<file path="config.mk">
export PLATFORM = asap7
export DESIGN_NAME = pc_fetch_ctrl
export DESIGN_NICKNAME = d
export VERILOG_FILES = /design/src/rtl/pc_ctrl_pkg.sv /design/src/rtl/pc_redirect_arb.sv /design/src/rtl/pc_fetch_ctrl.sv
export SDC_FILE = /design/constraint.sdc
export NUM_CORES = 1
export LEC_CHECK = 0
export ABC_AREA = 1
export BUFFER_PORTS_ARGS = -buffer_cell BUFx3_ASAP7_75t_R
export CAP_MARGIN = 20
export CORE_MARGIN = 1
export CORE_UTILIZATION = 52
export CORNER = TC
export DETAILED_ROUTE_END_ITERATION = 16
export PLACE_DENSITY = 0.8
export SLEW_MARGIN = 25
export SYNTH_ARGS = -nofsm -noshare
export SYNTH_HDL_FRONTEND = slang
export SYNTH_SLANG_ARGS = --single-unit
</file>
<file path="constraint.sdc">
# times in ps, capacitances in fF
create_clock -name clk -period 305 [get_ports clk]
set_input_delay 61 -clock clk [delete_from_list [all_inputs] [get_ports clk]]
set_output_delay 61 -clock clk [all_outputs]
set_load 5 [all_outputs]
</file>
<file path="src/rtl/pc_ctrl_pkg.sv">
// Shared types and constants for the fetch-stage PC sequencer.
// Optional feature macro used by this slice: PC_MISALIGN_TRAP_EN.
package pc_ctrl_pkg;

  localparam int unsigned XLEN       = 32;
  localparam int unsigned INSN_BYTES = 4;

  typedef enum logic [1:0] {
    IDLE,
    REQ,
    DRAIN,
    HOLD
  } fetch_state_e;

  typedef enum logic [1:0] {
    NONE,
    JMP,
    BR,
    TRAP
  } redirect_src_e;

endpackage

</file>
<file path="src/rtl/pc_redirect_arb.sv">
// Redirect arbiter: trap > branch > jump. Produces the winning source,
// its target and the pipeline flush bits.
// With PC_MISALIGN_TRAP_EN defined, a misaligned branch/jump target is
// replaced by the trap vector and flagged; otherwise its low bits are cleared.
module pc_redirect_arb
  import pc_ctrl_pkg::*;
#(
  parameter logic [XLEN-1:0] TRAP_VEC = 32'h0000_0100
) (
  input  logic            trap,
  input  logic            br_taken,
  input  logic [XLEN-1:0] br_target,
  input  logic            jmp,
  input  logic [XLEN-1:0] jmp_target,
  output redirect_src_e   src,
  output logic [XLEN-1:0] target,
  output logic            flush_if,
`ifdef PC_MISALIGN_TRAP_EN
  output logic            misalign,
`endif
  output logic            flush_id
);

  logic [XLEN-1:0] raw_target;

  // Priority selection of the redirect source and its raw target
  always_comb begin
    src        = NONE;
    raw_target = jmp_target;
    if (trap) begin
      src        = TRAP;
      raw_target = TRAP_VEC;
    end else if (br_taken) begin
      src        = BR;
      raw_target = br_target;
    end else if (jmp) begin
      src        = JMP;
      raw_target = jmp_target;
    end
  end

  // Final target, flush bits and alignment handling for the winner
  always_comb begin
    target   = raw_target;
    flush_if = 1'b0;
    flush_id = 1'b0;
`ifdef PC_MISALIGN_TRAP_EN
    misalign = 1'b0;
`endif
    unique case (src)
      TRAP: begin
        target   = TRAP_VEC;
        flush_if = 1'b1;
        flush_id = 1'b1;
      end
      BR, JMP: begin
        flush_if = 1'b1;
        flush_id = (src == BR);
`ifdef PC_MISALIGN_TRAP_EN
        if (raw_target[1:0] != 2'b00) begin
          target   = TRAP_VEC;
          flush_id = 1'b1;
          misalign = 1'b1;
        end
`else
        target = raw_target & ~XLEN'(3);
`endif
      end
      default: begin
        target = raw_target;
      end
    endcase
  end

endmodule

</file>
<file path="src/rtl/pc_fetch_ctrl.sv">
// Fetch-stage sequencer: owns the PC, drives the imem req/ack handshake and
// applies redirects from trap / branch / jump with flushes to IF/ID and ID/EX.
// Optional feature macro: PC_MISALIGN_TRAP_EN (adds misalign_o).
module pc_fetch_ctrl
  import pc_ctrl_pkg::*;
#(
  parameter logic [XLEN-1:0] RESET_PC = 32'h0000_0000,
  parameter logic [XLEN-1:0] TRAP_VEC = 32'h0000_0100
) (
  input  logic            clk,
  input  logic            rst,
  input  logic            stall_i,
  input  logic            trap_i,
  input  logic            br_taken_i,
  input  logic [XLEN-1:0] br_target_i,
  input  logic            jmp_i,
  input  logic [XLEN-1:0] jmp_target_i,
  input  logic            imem_ack_i,
  output logic            imem_req_o,
  output logic [XLEN-1:0] imem_addr_o,
  output logic [XLEN-1:0] pc_o,
  output logic            fetch_valid_o,
  output logic            flush_if_o,
`ifdef PC_MISALIGN_TRAP_EN
  output logic            misalign_o,
`endif
  output logic            flush_id_o
);

  fetch_state_e    state_q, state_d;
  logic [XLEN-1:0] pc_q, pc_d;
  logic [XLEN-1:0] addr_q, addr_d;
  logic [XLEN-1:0] pc_inc;

  redirect_src_e   rd_src;
  logic [XLEN-1:0] rd_target;
  logic            rd_flush_if;
  logic            rd_flush_id;
  logic            redirect;
`ifdef PC_MISALIGN_TRAP_EN
  logic            rd_misalign;
`endif

  pc_redirect_arb #(
    .TRAP_VEC (TRAP_VEC)
  ) u_arb (
    .trap       (trap_i),
    .br_taken   (br_taken_i),
    .br_target  (br_target_i),
    .jmp        (jmp_i),
    .jmp_target (jmp_target_i),
    .src        (rd_src),
    .target     (rd_target),
    .flush_if   (rd_flush_if),
`ifdef PC_MISALIGN_TRAP_EN
    .misalign   (rd_misalign),
`endif
    .flush_id   (rd_flush_id)
  );

  assign redirect = (rd_src != NONE);
  assign pc_inc   = pc_q + XLEN'(INSN_BYTES);

  // State, PC and request-address registers
  always_ff @(posedge clk or negedge rst) begin
    if (!rst) begin
      state_q <= IDLE;
      pc_q    <= RESET_PC;
      addr_q  <= RESET_PC;
    end else begin
      state_q <= state_d;
      pc_q    <= pc_d;
      addr_q  <= addr_d;
    end
  end

  // Next-state, next-PC and next-request-address selection
  // DRAIN keeps the old address on the bus while pc_q already holds the
  // redirect target; the target is only copied to addr on the drain ack.
  always_comb begin
    state_d = state_q;
    pc_d    = pc_q;
    addr_d  = addr_q;
    unique case (state_q)
      IDLE: begin
        state_d = REQ;
        if (redirect) begin
          pc_d   = rd_target;
          addr_d = rd_target;
        end else begin
          addr_d = pc_q;
        end
      end
      REQ: begin
        if (imem_ack_i) begin
          if (redirect) begin
            pc_d   = rd_target;
            addr_d = rd_target;
          end else if (stall_i) begin
            state_d = HOLD;
          end else begin
            pc_d   = pc_inc;
            addr_d = pc_inc;
          end
        end else if (redirect) begin
          pc_d    = rd_target;
          state_d = DRAIN;
        end
      end
      DRAIN: begin
        if (redirect) begin
          pc_d = rd_target;
        end
        if (imem_ack_i) begin
          state_d = REQ;
          addr_d  = redirect ? rd_target : pc_q;
        end
      end
      HOLD: begin
        if (redirect) begin
          pc_d    = rd_target;
          addr_d  = rd_target;
          state_d = REQ;
        end else if (!stall_i) begin
          addr_d  = pc_q;
          state_d = REQ;
        end
      end
      default: begin
        state_d = IDLE;
      end
    endcase
  end

  // Handshake, fetch-valid and flush outputs
  always_comb begin
    imem_req_o    = (state_q == REQ) || (state_q == DRAIN);
    fetch_valid_o = rst && (state_q == REQ) && imem_ack_i && !stall_i && !redirect;
    flush_if_o    = rst && rd_flush_if;
    flush_id_o    = rst && rd_flush_id;
`ifdef PC_MISALIGN_TRAP_EN
    misalign_o    = rst && rd_misalign;
`endif
  end

  assign imem_addr_o = addr_q;
  assign pc_o        = pc_q;

endmodule

</file>
After elaboration in Yosys (flattened, before gate mapping)
Index checks and enable logic that the tools add are counted.
- bits in registers: 66
- bits in latches: 0
- RAM bits: 0
- memory bits (read-only): 0
- input bits: 71
- output and inout port bits: 68
- word-level logic and storage cells: 60
- memories kept: 0
- add/sub/neg operators: 1
- multipliers: 0
- div/mod/pow operators: 0
- order comparisons: 0
- equality and inequality tests: 14
- shift operators: 0
- mux-type cells: 26
- bitwise gates (word level): 0
- reductions and logical operators: 16
- operators with widths (cell ; count):
    32-bit two-way mux ; 10
    32-bit case mux with 2 select lines ; 2
    32-bit case mux with 4 select lines ; 1
    32-bit by 3-bit adder with 32-bit output (second input constant) ; 1
    2-bit two-way mux ; 9
    3-bit != test (second input constant) ; 5
    2-bit == test (second input constant) ; 4
    2-bit case mux with 4 select lines ; 1
    1-bit logical AND ; 6
    3-bit OR reduction ; 2
    5-bit AND reduction ; 1
    2-bit by 1-bit == test with 1-bit output (second input constant) ; 2
    2-bit != test (second input constant) ; 2
    4-bit != test (second input constant) ; 1
    4-bit AND reduction ; 1
    1-bit zero test ; 2
    2-bit zero test ; 1
    1-bit two-way mux ; 2
    1-bit case mux with 2 select lines ; 1
    2-bit nonzero test ; 1
    2-bit OR reduction ; 1
    1-bit logical OR ; 1

Depth between registers and ports, before layout
Gate-level depths: netlist of the first run.
- depth in word-level cells: 9
- depth in mapped cells: 10
- gate-level depth less buffers: 9

Hierarchy
A second synthesis of the first run with hierarchy kept.
- cell total of the unflattened synthesis: 784
- area total of the unflattened synthesis: 92.539 um^2
- by module, submodules not included (module ; instances ; cells an instance ; area each (um^2) ; sequential area each (um^2)):
    pc_fetch_ctrl ; 1 ; 675 ; 81.458 ; 25.019
    pc_redirect_arb ; 1 ; 109 ; 11.081 ; 0.000

Least setup slack after synthesis of the first run
Ideal clock, no wire load.
- kind: reg2out
- start point: register state_q[0]
- end point: output port fetch_valid_o
- arrival: 271.1 ps
- required time: 244.0 ps
- slack: -27.1 ps
- stages on the path, launching flop included: 7
- buffers on the path: 3
- cells stage by stage: DFFASRHQNx1 -> INVx1 -> AND3x1 -> BUFx3 -> BUFx3 -> BUFx3 -> AND4x1
- word-level cells in the longest chain between the ends: 5
- RTL lines (element ; line ; source):
    start, declared ; pc_fetch_ctrl.sv:30 ; fetch_state_e state_q, state_d;
    start signal, assigned ; pc_fetch_ctrl.sv:71 ; state_q <= state_d;
    2-bit by 1-bit == test with 1-bit output ; pc_fetch_ctrl.sv:138 ; fetch_valid_o = rst && (state_q == REQ) && imem_ack_i && !stall_i && !redirect;
    1-bit logical AND (4 in a row) ; pc_fetch_ctrl.sv:138 ;
    end, declared ; pc_fetch_ctrl.sv:22 ; output logic fetch_valid_o,
Every way passes these cells.

Worst setup path after layout of the first run
Same ends and word-level chain as after synthesis.

==> summary.txt, run 1 <==
Die ar.: 231.0 sq um
Root buffer selected by CTS: BUFx4
ANT cells: 0
Via density: 6.797
Wl on M2: 763 microns
Leak Pwr: 0.08695 uW
Placed Cells incl. Taps: 1,071
Yosys top cell area share: 27.62%
Largest delay share family, worst path: simple AND/OR/NAND/NOR gates
Post-route setup slack: 6.604 ps
CP max stage delay: 69 ps
Starting Density: 53.28%
Site Rows: 48
Cell Area, Synth: 90.60 sq um
Fraction of layout cells with a size suffix above 1: 32.76%
Area Overhead vs Synth: 22.82%
Vias in the first global route: 6,907
Critical path class: flop to primary output
Chip Width: 15.20 microns
Fmax: 3351 MHz
Req. time, crit path: 244 ps
Most area-consuming cells after synthesis: DFFASRHQNx1 (28%), NOR2x1 (9.4%), NAND2x1 (9.1%), OAI21x1 (8.8%), AO21x1 (7.0%)
Yosys warns: 1
CTS clk-pin slew, worst paths: 23 ps
First-pass GRT wire length: 3.471 mm
M3 WL: 1.019 mm
VDD IR max: 4.934 mV
Final setup vio count: 0
# nets final: 1,061
Rel. slew slack: 49.77%
Core region area: 170.1 sq um
Routed WL: 2.186 mm
Number of max-cap violations: 0
Clk_skew: 4.124 ps
Worst Setup Start Kind: flop
Fin. max-slew vios: 0
Worst-path fanout max: 5
Count leader, synth: NOR2x1
CTS H-tree lvls: 3
Dpl hpwl: 1.738 mm
Worst Tran Pin Value: 160.7 ps
Skew-Pair Late Insertion Delay: 64 ps
DIE HEIGHT: 15.20 microns
Arrival @ worst endpoint: 237 ps
Fraction of registers with async set/reset: 100.0%
CP Cell Sequence: INVx2, AND3x4, AND4x2, BUFx6f
Top cell type by total area after synthesis: DFFASRHQNx1
CTS tree: built
PwrDens: 14,860 nW/um^2
Placer Congestion: 0.6176
Main synth FF type: DFFASRHQNx1
Sequential-to-total area share from yosys stat: 27.62%
Port buffer count: 134
Setup Total Neg Slack: 0 ps
Largest net degree at the start of global routing: 51
Initial DRC count: 174
Post-Layout Cell Count: 1,091
Number of synthesized register bits: 66
Wire per inst: 2.004 microns
Drc violations: 0
Avg Cell Area, Syn: 0.1169 sq um
M4 wire length: 341 microns
I/O pin count: 139
Final Cycle Share: 97.83%
Final Hold Vio Count: 0
CTS buffer count: 9
Total grt overflow: 0
Flop2flop setup slack: 9 ps
Core Util, Final: 65.43%
Fin crit period: 298.4 ps
CTS sink cnt: 66
GRT Util Overall: 11.87%
Crit. End Element: primary output
DRT antenna net count: 0
Buffers & Inverters on Critical Path: 2
DRT Pass-1 Iters: 5
Netlist cell types: 34
Cells after Synth: 775
Slowest CP cell: DFFASRHQNx1
Status: finished clean
Clock Tree Buf Depth: 2
Pre-CTS setup slack: -4.797 ps
HP Class: input port to async pin
Commonest cells post-synth: NOR2x1 (97), NAND2x1 (94), INVx1 (89)
Via count: 7,415
RSZ-0062 raised after global routing: true
-- cells by family (layout without fill, tap and decap cells) --
group | count (synthesis) | after routing | synth area share, %
and+or+nand+nor | 313 | 313 | 33.34
AOI/OAI and AO/OA | 247 | 247 | 29.35
buffers and inverters | 146 | 301 | 9.285
DFF | 66 | 66 | 27.62
xor gates and xnor gates | 2 | 2 | 0.3540
other | 1 | 66 | 0.04828
-- registers in the layout, indices dropped and copies added (netlist names) --
signal,count
pc_o,32
imem_addr_o,32
state_q,2
-- cell usage in the layout (no fill, tap or decap), types with 3 or more instances in the layout --
master,instances
AND2x2,45
AND3x1,28
AO21x1,73
AO22x1,3
AOI21x1,40
AOI22x1,9
BUFx3,178
BUFx4,9
BUFx6f,10
DFFASRHQNx1,66
INVx1,88
INVx2,6
INVx3,4
NAND2x1,93
NAND2x2,6
NAND3x1,9
NOR2x1,97
NOR2x2,6
NOR3x1,19
OA21x2,45
OA22x2,4
OAI21x1,68
OR3x1,4
TIEHIx1,66
-- final timing paths --
kind | start | end | cells after the start
max in group asynchronous | rst | pc_o[15]$_DFFE_PN0P_ | 3
hold reg to reg | imem_addr_o[13]$_DFFE_PN0P_ | imem_addr_o[13]$_DFFE_PN0P_ | 1
min in group clk | imem_ack_i | state_q[0]$_DFFE_PN0P_ | 2
setup / recovery | state_q[0]$_DFFE_PN0P_ | fetch_valid_o | 4
hold / removal | rst | imem_addr_o[14]$_DFFE_PN0P_ | 2
setup reg to reg | pc_o[3]$_DFFE_PN0P_ | imem_addr_o[23]$_DFFE_PN0P_ | 8
-- power breakdown --
group	leakage, uW	switching, uW	internal (uW)	total (uW)
registers	0.0108	81.8	349	431
logic	0.0739	615	410	1030
clock network	0.00225	98.2	98.4	197
-- layer usage --
metal  part of all wire, %  global-route usage [%]
M7                       0                       0
M6                       0                       0
M5                     2.8                   3.199
M4                      16                   4.517
M3                      47                   22.61
M2                      35                   27.83
-- repair_timing --
item | CTS | global route
hold endpoints to repair | 5 | 0
setup endpoints to repair | 1 | 2
gates resized for setup | 2 | 3
hold buffers | 1 | 0
setup buffers | 2 | 1
-- through the flow --
| stage | power [uW] | hold WS, ps | instance area, sq um |
|---|---|---|---|
| 6_report | 1653 | 4.429 | 111.3 |
| 5_1_grt | 1710 | 0.8255 | 111.3 |
| 4_1_cts | 1653 | 1.925 | 111.1 |
| 3_5_place_dp | 1454 | 59.17 | 108.9 |
| 3_3_place_gp | 1446 | 59.56 | 108.9 |
| 2_1_floorplan | 1198 | 39.84 | 93.71 |
-- layout make-up --
class | instances | area [sq um]
inverters | 96 | 4.345
flip-flops and latches | 66 | 25.02
repair buffers | 189 | 17.10
well taps | 96 | 2.799
clock inverters | 3 | 0.2333
clock buffers | 13 | 1.575
tie cells | 66 | 2.887
multi-input cells | 562 | 57.31
fillers | 935 | 58.79
(Power assumes the default switching activity.)
==> run 2, diff against run 1 <==
Settings changed: SYNTH_HIERARCHICAL set to 1, SYNTH_MINIMUM_KEEP_SIZE set to 0.
==> summary.txt, run 2 <==
Fin crit period: 299.2 ps
Final Hold Vio Count: 0
Most area-consuming cells after synthesis: DFFASRHQNx1 (27%), OAI21x1 (12%), NAND2x1 (9.4%), NOR2x1 (6.6%), INVx1 (6.3%)
CTS sink cnt: 66
CTS H-tree lvls: 3
I/O pin count: 139
Adder-Cell Fraction of Synth Area: 0%
Via count: 7,564
Via density: 6.706
RR Startpoint: state_q[1]$_DFFE_PN0P_
Most common cell after layout, fill and taps aside: BUFx3
Status: finished clean
CP max stage delay: 68 ps
Die ar.: 235.3 sq um
Slowest CP cell: DFFASRHQNx1
CP Cell Sequence: INVx2, NAND2x2, NOR2x2, AND4x2, BUFx6f
First-pass GRT wire length: 3.461 mm
Netlist cell types: 37
Simple-gate share of the synthesized area: 29.23%
Vias in the first global route: 6,974
Routed WL: 2.177 mm
Root buffer selected by CTS: BUFx4
Avg Cell Area, Syn: 0.1180 sq um
Initial DRC count: 128
Final Cycle Share: 98.11%
DIE HEIGHT: 15.34 microns
Final setup vio count: 0
Chip Width: 15.34 microns
Top cell type by total area after synthesis: DFFASRHQNx1
Commonest cells after routing, fill and taps aside: BUFx3 (189), INVx1 (132), NAND2x1 (96), OAI21x1 (93), NOR2x1 (70)
CTS clk-pin slew, worst paths: 23 ps
Fraction of layout cells with a size suffix above 1: 33.88%
Largest family of logic cells by synthesized area: compound AO/OA/AOI/OAI gates
Number of max-cap violations: 0
Cell depth of the worst min-delay path: 3
Post-Layout Inst Area: 115.5 sq um
Wire per inst: 1.930 microns
Yosys top cell area share: 27.04%
VDD IR max: 3.510 mV
Main synth FF type: DFFASRHQNx1
Count leader, synth: INVx1
RSZ-0062 raised after global routing: true
CTS buffer count: 9
HP Class: input port to flop
Clock Tree Buf Depth: 2
Core region area: 175.7 sq um
Commonest cells post-synth: INVx1 (133), NAND2x1 (99), OAI21x1 (93)
Fraction of registers with async set/reset: 100.0%
# nets final: 1,096
Rel. slew slack: 65.74%
Leak Pwr: 0.08748 uW
Area Overhead vs Synth: 24.82%
Xor/xnor share of the synthesized area: 0.3466%
Fin. max-slew vios: 0
Req. time, crit path: 244 ps
Compound-Gate Fraction of Synth Area: 31.51%
Post-route setup slack: 5.759 ps
Flop2flop setup slack: 9 ps
Pre-CTS setup slack: -17.01 ps
R2r worst-path depth: 9
Arrival @ worst endpoint: 238 ps
GRT Util Overall: 11.70%
Placer Congestion: 0.5914
Largest net degree at the start of global routing: 40
Skew-Pair Late Insertion Delay: 65 ps
DRT antenna net count: 0
Total grt overflow: 0
Number of synthesized register bits: 66
Clk_skew: 5.506 ps
Sequential-to-total area share from yosys stat: 27.04%
Cells after Synth: 784
Crit. End Element: primary output
Drc violations: 0
Fmax: 3342 MHz
Worst Min Path Start: imem_ack_i
Dpl hpwl: 1.795 mm
Critical path class: flop to primary output
Worst Tran Pin Value: 109.6 ps
DRT Pass-1 Iters: 4
Yosys warns: 33
Starting Density: 52.65%
Worst-path fanout max: 4
Cell Area, Synth: 92.54 sq um
Dpl cell area: 112.9 sq um
Worst Setup Start Kind: flop
PwrDens: 15,320 nW/um^2
CTS tree: built
Port buffer count: 136
CP startpoint: state_q[0]$_DFFE_PN0P_
ANT cells: 0
Site Rows: 49
Post-CTS Hold Buffers: 0
run 2: cell count changes in the layout (fill, tap and decap cells not counted), moves of 5 or more:
| cell | delta |
|---|---|
| AND2x2 | +5 |
| AND3x1 | -19 |
| AO21x1 | -29 |
| AO22x1 | +5 |
| AOI22x1 | +5 |
| BUFx3 | +11 |
| INVx1 | +44 |
| NOR2x1 | -27 |
| OA21x2 | -21 |
| OA22x2 | +16 |
| OAI21x1 | +25 |
run 2: stage by stage:
step | hold WS, ps | setup TNS, ps | total power [uW] | cells | util, %
floorplan | 39.84 | -2.010 | 1245 | 849 | -
global route | 18.95 | -10.69 | 1831 | 1128 | 65.72
finish | 21.00 | 0 | 1770 | 1128 | 65.72
detailed placement | 58.23 | -345.8 | 1546 | 1109 | 64.25
global placement | 58.16 | -255.5 | 1536 | 1109 | 64.25
CTS | 19.31 | -0.5777 | 1773 | 1128 | 65.66
run 2: cell families (layout without fill, tap and decap cells):
kind of cell    count (synthesis)  in the layout
simple gates                  279            279
other cells                     1             66
xor+xnor                        2              2
compound gates                253            253
buf+inv                       183            364
flops                          66             66
run 2: final timing paths:
path | to
worst max-delay path | fetch_valid_o
worst min-delay path | state_q[0]$_DFFE_PN0P_
worst max register to register | imem_addr_o[6]$_DFFE_PN0P_
worst min register to register | imem_addr_o[3]$_DFFE_PN0P_
max in group asynchronous | imem_addr_o[23]$_DFFE_PN0P_
min in group asynchronous | pc_o[0]$_DFFE_PN0P_
run 2: power breakdown:
part           switching, uW  total (uW)  leakage (uW)  internal, uW
logic                    661        1120        0.0740           454
registers               79.9         444        0.0110           364
clock network           99.4         210       0.00251           111
total                    841        1770        0.0875           929
run 2: repair_timing:
item,in CTS,in global routing
endpoints found under the setup margin,2,2
gates resized for setup,6,4
setup buffers,3,0
endpoints found under the hold margin,0,0
pin swaps,2,0
run 2: layer usage:
metal	vias up	track usage [%]	wire, microns
M5	0	2.834	55
M4	67	4.958	346
M7	-	0	0
M2	4016	27.19	759
M1	2942	-	-
M6	0	0	0
M3	539	22.42	1016
run 2: layout make-up:
class                      instances  area [sq um]
clock buffer                      14         1.779
clock inverter                     2        0.1750
fill                             976         60.24
inverter                         141         6.794
multi-input combinational        534         56.72
sequential                        66         25.02
tap                               98         2.858
tie                               66         2.887
timing repair buffer             207         19.27
run 2: worst max-delay path: cells and delay by family, from the launching register on:
family                 cells  cell delay, ps
and+or+nand+nor            3              68
buffers and inverters      2              36
DFF                        1              68
==> run 3, diff against run 2 <==
--- a/config.mk
+++ b/config.mk
@@ -13,2 +13,3 @@
 export CORNER = TC
+export CTS_CLUSTER_SIZE = 16
 export DETAILED_ROUTE_END_ITERATION = 16
--- a/constraint.sdc
+++ b/constraint.sdc
@@ -4,2 +4,2 @@
 set_output_delay 61 -clock clk [all_outputs]
-set_load 5 [all_outputs]
+set_load 2 [all_outputs]
==> summary.txt, run 3 (synthesis gave the netlist of run 2 again) <==
Status: finished clean
Clock Tree Buf Depth: 2
Core region area: 175.7 sq um
Fmax: 3364 MHz
Die ar.: 235.3 sq um
Commonest cells after routing, fill and taps aside: BUFx3 (195), INVx1 (132), NAND2x1 (97), OAI21x1 (93), NOR2x1 (70)
Pre-CTS setup slack: -18.86 ps
VDD IR max: 5.002 mV
Root buffer selected by CTS: BUFx4
Vias in the first global route: 6,964
Worst-path fanout max: 14
ANT cells: 0
Total grt overflow: 0
Via count: 7,531
RSZ-0062 raised after global routing: false
CTS buffer count: 9
Worst Setup Start Kind: input port
Post-route setup slack: 7.726 ps
HP Class: input port to flop
Req. time, crit path: 244 ps
Final setup vio count: 0
DRT antenna net count: 0
Core Util, Final: 65.90%
# nets final: 1,104
Final Cycle Share: 97.47%
Most common cell after layout, fill and taps aside: BUFx3
Crit. End Element: primary output
Drc violations: 0
CTS H-tree lvls: 3
First-pass GRT wire length: 3.500 mm
Starting Density: 52.65%
Routed WL: 2.188 mm
DRT Pass-1 Iters: 4
Clk_skew: 4.893 ps
Initial DRC count: 77
Skew-Pair Late Insertion Delay: 65 ps
Fraction of layout cells with a size suffix above 1: 34.20%
Worst Tran Pin Value: 155.1 ps
Arrival @ worst endpoint: 236 ps
Final Hold Vio Count: 0
Fin crit period: 297.3 ps
CTS tree: built
CTS clk-pin slew, worst paths: 25 ps
Number of max-cap violations: 0
Largest net degree at the start of global routing: 48
Critical path class: input port to primary output
Area Overhead vs Synth: 25.16%
Via density: 6.629
Fin. max-slew vios: 0
GRT Util Overall: 11.89%
Wire per inst: 1.926 microns
Rel. slew slack: 51.52%
DIE HEIGHT: 15.34 microns
Leak Pwr: 0.08832 uW
PwrDens: 13,960 nW/um^2
Dpl hpwl: 1.767 mm
Port buffer count: 136
Site Rows: 49
Chip Width: 15.34 microns
I/O pin count: 139
CTS sink cnt: 66
Placer Congestion: 0.5849
run 3: cell types whose count changed in the layout (fill, tap and decap cells not counted), moves of 3 or more:
cell,delta
BUFx6f,+3
INVx4,+3
BUFx10,-3
BUFx3,+6
run 3: critical path, stage by stage:
cell and delay, ps:
BUFx3 20, INVx8 9, AO21x1 25, NOR2x2 18
BUFx12f 24, BUFx6f 22, AND4x1 32, BUFx3 20
run 3: layout make-up:
cell class                      count  area (sq um)
Fill cell                        1022         59.92
Multi-Input combinational cell    534         56.64
Sequential cell                    66         25.02
Timing Repair Buffer              215         20.12
Inverter                          141         6.794
Tie cell                           66         2.887
Tap cell                           98         2.858
Clock buffer                       10        0.9914
Clock inverter                      6        0.5103
run 3: worst paths after layout:
kind	start	endpoint	slack, ps	cells past startpoint
max	br_taken_i	fetch_valid_o	8	8
min reg2reg	imem_addr_o[3]$_DFFE_PN0P_	imem_addr_o[3]$_DFFE_PN0P_	58	1
min	imem_ack_i	state_q[0]$_DFFE_PN0P_	20	3
max in group asynchronous	rst	pc_o[23]$_DFFE_PN0P_	225	2
min in group asynchronous	rst	pc_o[2]$_DFFE_PN0P_	21	2
max reg2reg	pc_o[4]$_DFFE_PN0P_	imem_addr_o[30]$_DFFE_PN0P_	13	8
run 3: power breakdown:
group / switching (uW) / leakage [uW] / internal, uW
logic: 550 / 0.0756 / 452
registers: 79.0 / 0.0110 / 364
clock network: 106 / 0.00173 / 65.2
run 3: per-layer routing:
layer | vias to the layer above | wire, microns | track usage (%) | part of all wire [%]
M4 | 66 | 334 | 4.754 | 15
M1 | 2958 | - | - | -
M2 | 3990 | 771 | 28.12 | 35
M7 | - | 0 | 0 | 0
M5 | 0 | 59 | 2.976 | 2.7
M6 | 0 | 0 | 0 | 0
M3 | 517 | 1021 | 22.50 | 47
run 3: what timing repair did:
item / in CTS / in global routing
hold buffers: 0 / 0
hold endpoints to repair: 0 / 0
gates resized for setup: 1 / 3
endpoints found under the setup margin: 2 / 2
setup buffers: 2 / 2
pin swaps: 1 / 2
run 3: stage by stage:
| step | cell area [sq um] | std cells | TNS (ps) | hold slack, ps | power [uW] |
|---|---|---|---|---|---|
| 4_1_cts | 115.5 | 1134 | 0 | 17.45 | 1613 |
| 3_5_place_dp | 113.8 | 1116 | -588.3 | 57.89 | 1438 |
| 6_report | 115.8 | 1136 | 0 | 19.98 | 1617 |
| 5_1_grt | 115.8 | 1136 | 0 | 17.47 | 1680 |
| 2_1_floorplan | 96.11 | 849 | -1.735 | 39.84 | 1134 |
| 3_3_place_gp | 113.8 | 1116 | -473.5 | 57.71 | 1431 |
